### src/rtl/cmd_arb_pkg.sv
// cmd_arb_pkg: shared types and opcodes for the Knight command arbiter.
// Also used by the command processor for its opcode decode.
package cmd_arb_pkg;

   typedef enum logic [1:0] {
      IDLE      = 2'd0,
      PRESENT   = 2'd1,
      WAIT_RESP = 2'd2
   } state_t;

   typedef enum logic [1:0] {
      OWN_NONE = 2'b00,
      OWN_HOST = 2'b01,
      OWN_TOUR = 2'b10
   } owner_t;

   localparam logic [3:0] O_CALIBRATE = 4'b0010;
   localparam logic [3:0] O_MOVE      = 4'b0100;
   localparam logic [3:0] O_MOVE_F    = 4'b0101;
   localparam logic [3:0] O_TOUR_GO   = 4'b0110;

   // Cycles an accepted command may wait for its response before it is abandoned.
   function automatic logic [25:0] timeout_limit(input bit fast);
      return fast ? 26'd4095 : 26'h3FF_FFFF;
   endfunction

endpackage

### src/rtl/cmd_arb_timer.sv
// cmd_arb_timer: response timeout counter for cmd_arb.
// Counts while i_run is high and restarts from zero whenever i_run drops.
// o_expired is high during the final allowed cycle of the run.
module cmd_arb_timer
   import cmd_arb_pkg::*;
#(
   parameter int FAST_SIM = 1
) (
   input  logic i_clk,
   input  logic i_rst,
   input  logic i_run,
   output logic o_expired
);

   localparam logic [25:0] LIMIT = timeout_limit(FAST_SIM != 0);

   logic [25:0] r_count;

   // Cycle counter, held at zero outside a run so every run starts fresh.
   always_ff @(posedge i_clk or posedge i_rst) begin
      if (i_rst) begin
         r_count <= '0;
      end else if (!i_run) begin
         r_count <= '0;
      end else begin
         r_count <= r_count + 26'd1;
      end
   end

   assign o_expired = i_run && (r_count == (LIMIT - 26'd1));

endmodule

### src/rtl/cmd_arb.sv
// cmd_arb: arbitrates the host wrapper and the tour generator onto the single
// command port of the command processor, routing clear and response back to
// the owner of the grant. Optional response timeout: define CMD_ARB_TIMEOUT_EN.
module cmd_arb
   import cmd_arb_pkg::*;
#(
   parameter int FAST_SIM = 1
) (
   input  logic        clk,
   input  logic        rst,
   input  logic [15:0] host_cmd,
   input  logic        host_cmd_rdy,
   output logic        host_clr_cmd_rdy,
   output logic        host_resp,
   input  logic [15:0] tour_cmd,
   input  logic        tour_cmd_rdy,
   output logic        tour_clr_cmd_rdy,
   output logic        tour_resp,
   input  logic        tour_go,
   input  logic        tour_done,
   output logic [15:0] cmd,
   output logic        cmd_rdy,
   input  logic        clr_cmd_rdy,
   input  logic        send_resp,
   output logic [1:0]  owner,
   output logic        tour_mode,
   output logic        timeout_err
);

   state_t      r_state;
   owner_t      r_owner;
   logic        r_tour_mode;
   logic [15:0] r_cmd_hold;

   logic [15:0] w_cmd_sel;
   logic        w_rdy_sel;
   logic        w_grant_tour;
   logic        w_grant_host;
   logic        w_grant;
   logic        w_clr_route;
   logic        w_resp_route;
   logic        w_waiting;
   logic        w_expired;
   logic        w_timeout;

   // Select the owning requester's command and valid; nothing when unowned.
   always_comb begin
      w_cmd_sel = 16'h0000;
      w_rdy_sel = 1'b0;
      case (r_owner)
         OWN_HOST: begin
            w_cmd_sel = host_cmd;
            w_rdy_sel = host_cmd_rdy;
         end
         OWN_TOUR: begin
            w_cmd_sel = tour_cmd;
            w_rdy_sel = tour_cmd_rdy;
         end
         default: begin
            w_cmd_sel = 16'h0000;
            w_rdy_sel = 1'b0;
         end
      endcase
   end

   // Tour only competes while in tour mode, and then always beats the host.
   assign w_grant_tour = (r_state == IDLE) && r_tour_mode && tour_cmd_rdy;
   assign w_grant_host = (r_state == IDLE) && !w_grant_tour && host_cmd_rdy;
   assign w_grant      = w_grant_tour || w_grant_host;

   assign w_clr_route  = (r_state == PRESENT) && clr_cmd_rdy;
   assign w_resp_route = (r_state == WAIT_RESP) && send_resp;
   assign w_waiting    = (r_state == WAIT_RESP);

   // A response arriving in the expiry cycle still completes the command.
   assign w_timeout    = w_expired && !send_resp;

`ifdef CMD_ARB_TIMEOUT_EN
   logic r_timeout_err;

   cmd_arb_timer #(
      .FAST_SIM(FAST_SIM)
   ) u_timer (
      .i_clk    (clk),
      .i_rst    (rst),
      .i_run    (w_waiting),
      .o_expired(w_expired)
   );

   // Sticky timeout flag, cleared when the next command is granted.
   always_ff @(posedge clk or posedge rst) begin
      if (rst) begin
         r_timeout_err <= 1'b0;
      end else if (w_grant) begin
         r_timeout_err <= 1'b0;
      end else if (w_timeout) begin
         r_timeout_err <= 1'b1;
      end
   end

   assign timeout_err = r_timeout_err;
`else
   // FAST_SIM only matters when the timeout counter is built.
   logic w_unused_fast_sim;
   assign w_unused_fast_sim = (FAST_SIM != 0) || w_waiting;
   assign w_expired   = 1'b0;
   assign timeout_err = 1'b0;
`endif

   // Grant / present / wait-for-response sequencing and tour mode tracking.
   always_ff @(posedge clk or posedge rst) begin
      if (rst) begin
         r_state     <= IDLE;
         r_owner     <= OWN_NONE;
         r_tour_mode <= 1'b0;
      end else begin
         case (r_state)
            IDLE: begin
               if (w_grant_tour) begin
                  r_owner <= OWN_TOUR;
                  r_state <= PRESENT;
               end else if (w_grant_host) begin
                  r_owner <= OWN_HOST;
                  r_state <= PRESENT;
               end
            end
            PRESENT: begin
               if (clr_cmd_rdy) begin
                  // The processor never responds to TOUR_GO, so release at once.
                  if (w_cmd_sel[15:12] == O_TOUR_GO) begin
                     r_owner <= OWN_NONE;
                     r_state <= IDLE;
                  end else begin
                     r_state <= WAIT_RESP;
                  end
               end else if (!w_rdy_sel) begin
                  r_owner <= OWN_NONE;
                  r_state <= IDLE;
               end
            end
            WAIT_RESP: begin
               if (send_resp || w_timeout) begin
                  r_owner <= OWN_NONE;
                  r_state <= IDLE;
               end
            end
            default: begin
               r_owner <= OWN_NONE;
               r_state <= IDLE;
            end
         endcase

         if (w_timeout || tour_done) begin
            r_tour_mode <= 1'b0;
         end else if (tour_go) begin
            r_tour_mode <= 1'b1;
         end
      end
   end

   // Capture the accepted command so the processor sees it stable while it works.
   always_ff @(posedge clk) begin
      if (w_clr_route) begin
         r_cmd_hold <= w_cmd_sel;
      end
   end

   assign cmd              = (r_state == WAIT_RESP) ? r_cmd_hold : w_cmd_sel;
   assign cmd_rdy          = (r_state == PRESENT) && w_rdy_sel;
   assign host_clr_cmd_rdy = w_clr_route && (r_owner == OWN_HOST);
   assign tour_clr_cmd_rdy = w_clr_route && (r_owner == OWN_TOUR);
   assign host_resp        = w_resp_route && (r_owner == OWN_HOST);
   assign tour_resp        = w_resp_route && (r_owner == OWN_TOUR);
   assign owner            = r_owner;
   assign tour_mode        = r_tour_mode;

endmodule

### config.mk
export PLATFORM = asap7
export DESIGN_NAME = cmd_arb
export DESIGN_NICKNAME = d
export VERILOG_FILES = /design/src/rtl/cmd_arb_pkg.sv /design/src/rtl/cmd_arb_timer.sv /design/src/rtl/cmd_arb.sv
export SDC_FILE = /design/constraint.sdc
export NUM_CORES = 1
export LEC_CHECK = 0
export BUFFER_PORTS_ARGS = -buffer_cell BUFx4_ASAP7_75t_R
export CAP_MARGIN = 0
export CORE_UTILIZATION = 40
export CORNER = WC
export CTS_CLUSTER_DIAMETER = 5
export CTS_CLUSTER_SIZE = 25
export DETAILED_ROUTE_END_ITERATION = 10
export GPL_TIMING_DRIVEN = 1
export PLACE_DENSITY = 0.69
export SLEW_MARGIN = 20
export SYNTH_ARGS = -nofsm -noshare
export SYNTH_HDL_FRONTEND = slang
export SYNTH_HIERARCHICAL = 1
export SYNTH_MINIMUM_KEEP_SIZE = 0
export SYNTH_SLANG_ARGS = --single-unit
### constraint.sdc
# times in ps, capacitances in fF
create_clock -name clk -period 530 [get_ports clk]
set_input_delay 26.5 -clock clk [delete_from_list [all_inputs] [get_ports clk]]
set_output_delay 26.5 -clock clk [all_outputs]
set_load 0.5 [all_outputs]
# == Word-level counts from Yosys, hierarchy flattened ==
# Cells that the tools add are included.
# word_totals
wordCells,45
reg_bits,21
rom_bits,0
ramBits,0
mem_count,0
latch_bits,0
# op_classes
n_mul,0
addsub,0
shifts,0
div,0
n_reduce_logical,16
mux,16
bitwise_logic,0
eq_ne,9
n_lt_le_gt_ge,0
# ops
operator,count
16-bit one-hot mux with 2 select lines,1
2-bit 2-to-1 mux,9
16-bit 2-to-1 mux,1
2-bit one-hot mux with 3 select lines,2
1-bit logical AND,11
"3-bit != test, second input constant",2
"2-bit by 1-bit == test with 1-bit output, second input constant",2
"2-bit == test, second input constant",2
"4-bit by 3-bit == test with 1-bit output, second input constant",1
4-bit AND reduction,1
"3-bit by 2-bit != test with 1-bit output, second input constant",1
3-bit AND reduction,1
2-bit logical NOT,1
1-bit 2-to-1 mux,2
"2-bit != test, second input constant",1
1-bit one-hot mux with 2 select lines,1
2-bit nonzero test,1
1-bit logical NOT,1

# == Depth between registers and ports, before layout ==
# Gate-level depths: netlist (run 1).
# logic_depth
depth_word,9
ltp_mapped,7
mapped_depth_nobuf,6

# == Worst setup path after synthesis (run 1) ==
# OpenSTA, ideal clock, no wires.
# synth_timing
path_type,reg-to-reg
from,"register r_owner[0], in the netlist owner[0]"
to,"register r_owner[0], in the netlist owner[0]"
required_time_ps,496.0
path_slack_ps,127.9
path_stages_with_launch,7
arrival_time_ps,368.1
period_less_slack_ps,402.1
n_path_buf,0
path_cell_list,DFFASRHQNx1 > INVx3 > OR4x2 > AO22x1 > AO222x2 > NAND2x1 > OA21x2
# synth_between
elab_chain_cells,5
word_cells_on_any_way,8
classes_between,eq/ne (5); mux (2); reduce/logical (1)
# synth_lines
element,line,source
"start, declared",cmd_arb.sv:31,owner_t r_owner;
"start signal, assigned",cmd_arb.sv:114,r_owner <= OWN_NONE;
"start signal, assigned",cmd_arb.sv:120,r_owner <= OWN_TOUR;
"start signal, assigned",cmd_arb.sv:123,r_owner <= OWN_HOST;
2-bit == test / 2-bit by 1-bit == test with 1-bit output (equally long branches),cmd_arb.sv:50,case (r_owner)
16-bit one-hot mux with 2 select lines,cmd_arb.sv:50,
4-bit by 3-bit == test with 1-bit output,cmd_arb.sv:130,if (w_cmd_sel[15:12] == O_TOUR_GO) begin
3-bit by 2-bit != test with 1-bit output (no line),-,
4-bit AND reduction (no line) (*),-,
# Every way passes the cells marked *; elsewhere a longest branch is shown, timed or not.
# A chain may end at the register's enable or synchronous reset.

# == Worst setup path in the final report (run 1) ==
# layout_timing
from,"register r_owner[0], in the netlist owner[0]"
to,output cmd[15]
# layout_between
elab_chain_cells,3
word_cells_on_any_way,4
classes_between,eq/ne (2); mux (2)
# layout_lines
element,line,source
2-bit == test / 2-bit by 1-bit == test with 1-bit output (equally long branches),cmd_arb.sv:50,
16-bit one-hot mux with 2 select lines (*),cmd_arb.sv:50,
16-bit 2-to-1 mux (*),cmd_arb.sv:168,assign cmd = (r_state == WAIT_RESP) ? r_cmd_hold : w_cmd_sel;
"end, declared",cmd_arb.sv:21,"output logic [15:0] cmd,"
# Marks and branches as above.

==> flow_metrics.tcl, run 1 <==
set metrics [dict create \
    crit_path_max_fanout 18 \
    avgSynthCellArea_um2 0.123 \
    yosysSeqAreaShare_pct 33.7 \
    period_needed_ps 464 \
    rsz0062_at_grt "no" \
    syn_to_final_growth_pct 40.6 \
    r2r_slack_ps 100 \
    syn_inst 158 \
    wl_per_cell_um 1.65 \
    cts_max_level 1 \
    worstMarginPinSlew_ps 148 \
    cp-endpoint "cmd[15]" \
    grt_pass1_wl_um 701 \
    p_clk_share_pct 6.4 \
    min_from "clr_cmd_rdy" \
    crit_type "reg2out" \
    vias 1669 \
    grt_max_degree 35 \
    cpPeakStageDelay_ps 134 \
    drtIter0Drc 45 \
    path_cells "INVx3 > AND2x2 > AO22x1 > OA21x2 > BUFx4" \
    rr_worst_depth 6 \
    vdd_ir_drop_max_uv 1610 \
    clk_path_buf_depth 2 \
    slew_viol_final 0 \
    cts_buffers 3 \
    switching_share_pct 33.3 \
    setup_tns_ps 0 \
    switchingPower_mw 0.0883 \
    p_leak_nw 320 \
    ys_ff_latch 21 \
    dp_hpwl_um 352 \
    mappedNetlistArea_um2 19.5 \
    worstPathArrival_ps 438 \
    cap_violations 0 \
    gr-total-overflow 0 \
    clock_latency_ps 69 \
    pwr-share-seq_pct 32.9 \
    drc 0 \
    hold_class "in2reg" \
    globalplace.congestion 0.545 \
    core_um2 46.7 \
    cts_tree "done" \
    insertedDiodeCount 0 \
    fillerInstances 266 \
    port-buffer-count 63 \
    fmax_ghz 2.15 \
    drive_above_1_share_pct 55.0 \
    skew_ps 6.23 \
    powerDensity_mw_per_mm2 9690 \
    fin_crit_sh_pct 87.6 \
    finalSetupViolCount 0 \
    p_comb_share_pct 60.7 \
    fin_util_pct 58.7 \
    intPower_mw 0.177 \
    crit_required_ps 503 \
    num_rows 25 \
    ant_nets 0 \
    hold_viol 0 \
    r2r-start "owner[0]$_DFFE_PP0P_" \
    fin_nets 263 \
    first_global_vias 1601 \
    postCtsSetupBuffers 0 \
    initial_core_util_pct 41.8 \
    root_buffer "BUFx2" \
    grt_usage_pct 6.80 \
    cts_sinks 21 \
    max_slew_margin_pct 53.7 \
    die_area_um2 80.6 \
    total_power_mw 0.265 \
    clk_pin_slew_ps 55 \
    ys_warn_count 32 \
    slowest_stage "DFFASRHQNx1" \
    avgViaCountPerCell 6.14 \
    first_pass_iters 4 \
    startpoint "owner[0]$_DFFE_PP0P_" \
    ys_types 24 \
    io_pins 65 \
    finalWirelength_um 450 \
    status "finished clean" \
    cp-end-kind "output port" \
    rr_endpoint "owner[0]$_DFFE_PP0P_" \
    die_y_um 8.98 \
    die_w_um 8.98 \
    start_kind "register" \
]
-- worst max-delay path, delay by kind of cell (launching register included) --
family                 cells  cell delay (ps)
DFF                        1              134
AOI/OAI and AO/OA          2              102
buffers and inverters      2               68
and+or+nand+nor            1               62
-- flip-flops by register name (all words and copies together), names as in the netlist --
register,count
owner,2
r_cmd_hold,16
r_state,2
tour_mode,1
-- routing by layer --
| metal | up-vias | global-route usage [%] | wire [um] |
|---|---|---|---|
| M2 | 855 | 13.6 | 165 |
| M5 | 0 | 2.47 | 25 |
| M7 | - | 0 | 0 |
| M6 | 0 | 0 | 0 |
| M4 | 33 | 2.78 | 42 |
| M1 | 669 | - | - |
| M3 | 112 | 14.1 | 216 |
-- timing repair --
action | CTS | global route
endpoints found under the setup margin | 0 | 2
hold endpoints to repair | 6 | 0
hold buffers | 4 | 0
resized for setup | 0 | 1
-- power by group through the flow --
stage	logic (mW)	clock network, mW	registers, mW
after global placement	0.160	0	0.0884
final	0.161	0.0169	0.0875
after CTS	0.163	0.0174	0.0872
after floorplan	0.113	0	0.0857
after detailed placement	0.161	0	0.0887
after global routing	0.169	0.0184	0.0886
-- worst min path at each step --
stage / endpoint / slack, ps / depth (start not counted)
after floorplan: owner[0]$_DFFE_PP0P_ / 14 / 1
after global placement: r_state[1]$_DFFE_PP0P_ / 59 / 2
after detailed placement: r_state[1]$_DFFE_PP0P_ / 58 / 2
after CTS: r_state[0]$_DFFE_PP0P_ / 4 / 3
after global routing: r_state[0]$_DFFE_PP0P_ / 7 / 3
final: r_state[0]$_DFFE_PP0P_ / 7 / 3
-- cells in the mapped netlist, drive strengths merged --
cell type	n	share of area [%]
OR4	4	2.4
AOI22	1	0.75
OAI21	1	0.60
OA211	2	1.2
AND4	1	0.52
OA21	35	18
OR2	1	0.45
DFFHQN	16	24
AO22	17	11
NAND2	33	15
AO32	1	0.60
AO21	2	0.90
OR3	1	0.45
AND3	5	2.2
AO222	1	0.90
INV	13	3.1
TIELO	1	0.22
DFFASRHQN	5	9.7
BUF	12	4.9
AND2	5	2.2
TIEHI	1	0.22
-- stage by stage --
step | setup WS (ps) | cell area [um2] | instances | hold slack, ps
after floorplan | 128 | 19.7 | 162 | 14.0
after global placement | 108 | 26.7 | 264 | 59.0
after detailed placement | 105 | 26.7 | 264 | 57.7
after CTS | 20.9 | 27.3 | 272 | 4.47
after global routing | 50.4 | 27.4 | 272 | 6.65
final | 65.6 | 27.4 | 272 | 6.72
-- final cells by class --
class / instances / area [um2] / area share, %
multi-input cells: 110 / 11.3 / 41.4
repair buffers: 68 / 6.87 / 25.1
flip-flops and latches: 21 / 6.56 / 24.0
well taps: 50 / 1.46 / 5.32
inverters: 13 / 0.612 / 2.24
clock buffers: 4 / 0.292 / 1.06
tie cells: 6 / 0.262 / 0.958
-- cells in the final DEF (no fill, tap or decap), types with 2 or more instances in the layout --
cell / instances
AND2x2: 4
AND3x1: 5
AO21x1: 2
AO22x1: 17
BUFx2: 8
BUFx4: 63
DFFASRHQNx1: 5
DFFHQNx1: 16
INVx1: 11
NAND2x1: 33
OA211x2: 2
OA21x2: 35
OR4x2: 4
TIEHIx1: 5
-- kinds of logic after synthesis --
| family | synth area share, % |
|---|---|
| and+or+nand+nor | 23.1 |
| buffers and inverters | 8.01 |
| other | 0.449 |
| DFF | 33.7 |
| AOI/OAI and AO/OA | 34.7 |
No activity file was read; power rests on OpenSTA's default activity.
==> run 2: changes to the inputs <==
--- a/config.mk
+++ b/config.mk
@@ -13,6 +13,7 @@
 export CTS_CLUSTER_SIZE = 25
 export DETAILED_ROUTE_END_ITERATION = 10
 export GPL_TIMING_DRIVEN = 1
+export HOLD_SLACK_MARGIN = 15.0
 export PLACE_DENSITY = 0.69
 export SLEW_MARGIN = 20
 export SYNTH_ARGS = -nofsm -noshare
==> flow_metrics.tcl, run 2 (same netlist as run 1, synthesis figures left out) <==
set metrics [dict create \
    clock_latency_ps 69 \
    root_buffer "BUFx2" \
    slew_viol_final 0 \
    crit_path_max_fanout 18 \
    die_y_um 8.98 \
    drc 0 \
    max_slew_margin_pct 53.5 \
    clk_pin_slew_ps 56 \
    largest_reg_flops 16 \
    start_kind "register" \
    total_power_mw 0.266 \
    skew_ps 6.46 \
    fin_crit_sh_pct 88.1 \
    vdd_ir_drop_max_uv 1620 \
    fin_hold_ws_ps 19.1 \
    wl_per_cell_um 1.65 \
    finalWirelength_um 453 \
    powerDensity_mw_per_mm2 9640 \
    num_rows 25 \
    final_common_cell "BUFx4" \
    clk_path_buf_depth 2 \
    vias 1692 \
    grt_max_degree 35 \
    finalSetupViolCount 0 \
    ant_nets 0 \
    r2r_slack_ps 99 \
    period_needed_ps 467 \
    hold_viol 0 \
    worstMarginPinSlew_ps 149 \
    crit_type "reg2out" \
    dpl.cell_count 264 \
    first_pass_iters 4 \
    cts_tree "done" \
    fillerInstances 260 \
    cts_sinks 21 \
    port-buffer-count 63 \
    fmax_ghz 2.14 \
    die_area_um2 80.6 \
    dp_hpwl_um 352 \
    postCtsSetupBuffers 0 \
    worstPathArrival_ps 441 \
    cts_buffers 3 \
    cap_violations 0 \
    final_cell_mix "63 x BUFx4, 35 x OA21x2, 33 x NAND2x1" \
    avgViaCountPerCell 6.15 \
    regMostFlops "r_cmd_hold" \
    setup_tns_ps 0 \
    drtIter0Drc 33 \
    gr-total-overflow 0 \
    first_global_vias 1620 \
    globalplace.congestion 0.545 \
    fin_util_pct 59.2 \
    die_w_um 8.98 \
    syn_to_final_growth_pct 41.7 \
    status "finished clean" \
    hold_class "in2reg" \
    fin_nets 266 \
    grt_usage_pct 6.82 \
    core_um2 46.7 \
    grt_pass1_wl_um 703 \
    insertedDiodeCount 0 \
    io_pins 65 \
    drive_above_1_share_pct 55.6 \
    cp-end-kind "output port" \
    crit_required_ps 503 \
    p_leak_nw 323 \
    rsz0062_at_grt "no" \
    initial_core_util_pct 41.8 \
    cts_max_level 1 \
    fin_cells 275 \
]
==> run 2: cell types whose count changed in the layout (fill, tap and decap cells not counted), sizes merged <==
cell  change
BUF       +3
==> run 2: power breakdown <==
part,internal (mW),leakage [nW],switching [mW],total (mW)
clock network,0.00600,3.77,0.0109,0.0169
registers,0.0691,62.1,0.0184,0.0875
logic,0.102,257,0.0593,0.161
total,0.177,323,0.0886,0.266
==> run 2: repair_timing <==
action / in CTS / in global routing
hold buffers: 6 / 1
resized for setup: 0 / 1
endpoints found under the hold margin: 7 / 1
setup endpoints to repair: 0 / 2
==> run 2: final timing paths <==
check                           cells after the start                     start                       end
worst max-delay path                                5      owner[0]$_DFFE_PP0P_                   cmd[15]
worst min register to register                      2  r_cmd_hold[13]$_DFFE_PP_  r_cmd_hold[13]$_DFFE_PP_
worst min-delay path                                3                   tour_go     tour_mode$_DFFE_PP0P_
min in group asynchronous                           4                       rst     tour_mode$_DFFE_PP0P_
max in group asynchronous                           4                       rst    r_state[1]$_DFFE_PP0P_
worst max register to register                      6      owner[0]$_DFFE_PP0P_      owner[0]$_DFFE_PP0P_
==> run 2: per-stage QoR <==
step | setup WS (ps) | area (um2)
after floorplan | 128 | 19.7
after global placement | 108 | 26.7
after detailed placement | 105 | 26.7
after CTS | 20.9 | 27.5
after global routing | 50.4 | 27.6
final | 63.0 | 27.6
==> run 2: layout make-up <==
type,instances,area [um2],share of cell area [%]
Multi-Input combinational cell,110,11.3,41.0
Timing Repair Buffer,71,7.09,25.7
Sequential cell,21,6.56,23.8
Tap cell,50,1.46,5.28
Inverter,13,0.612,2.22
Clock buffer,4,0.292,1.06
Tie cell,6,0.262,0.951
==> run 2: routing by layer <==
metal  wire (um)  global-route usage [%]
M4            43                    2.89
M6             0                       0
M7             0                       0
M3           217                    14.2
M5            25                    2.47
M2           166                    13.5
==> run 2: worst max-delay path, cell delays in order (launching register included) <==
cell and delay (ps):
DFFASRHQNx1 136, INVx3 30, AND2x2 62, AO22x1 62, OA21x2 40, BUFx4 39
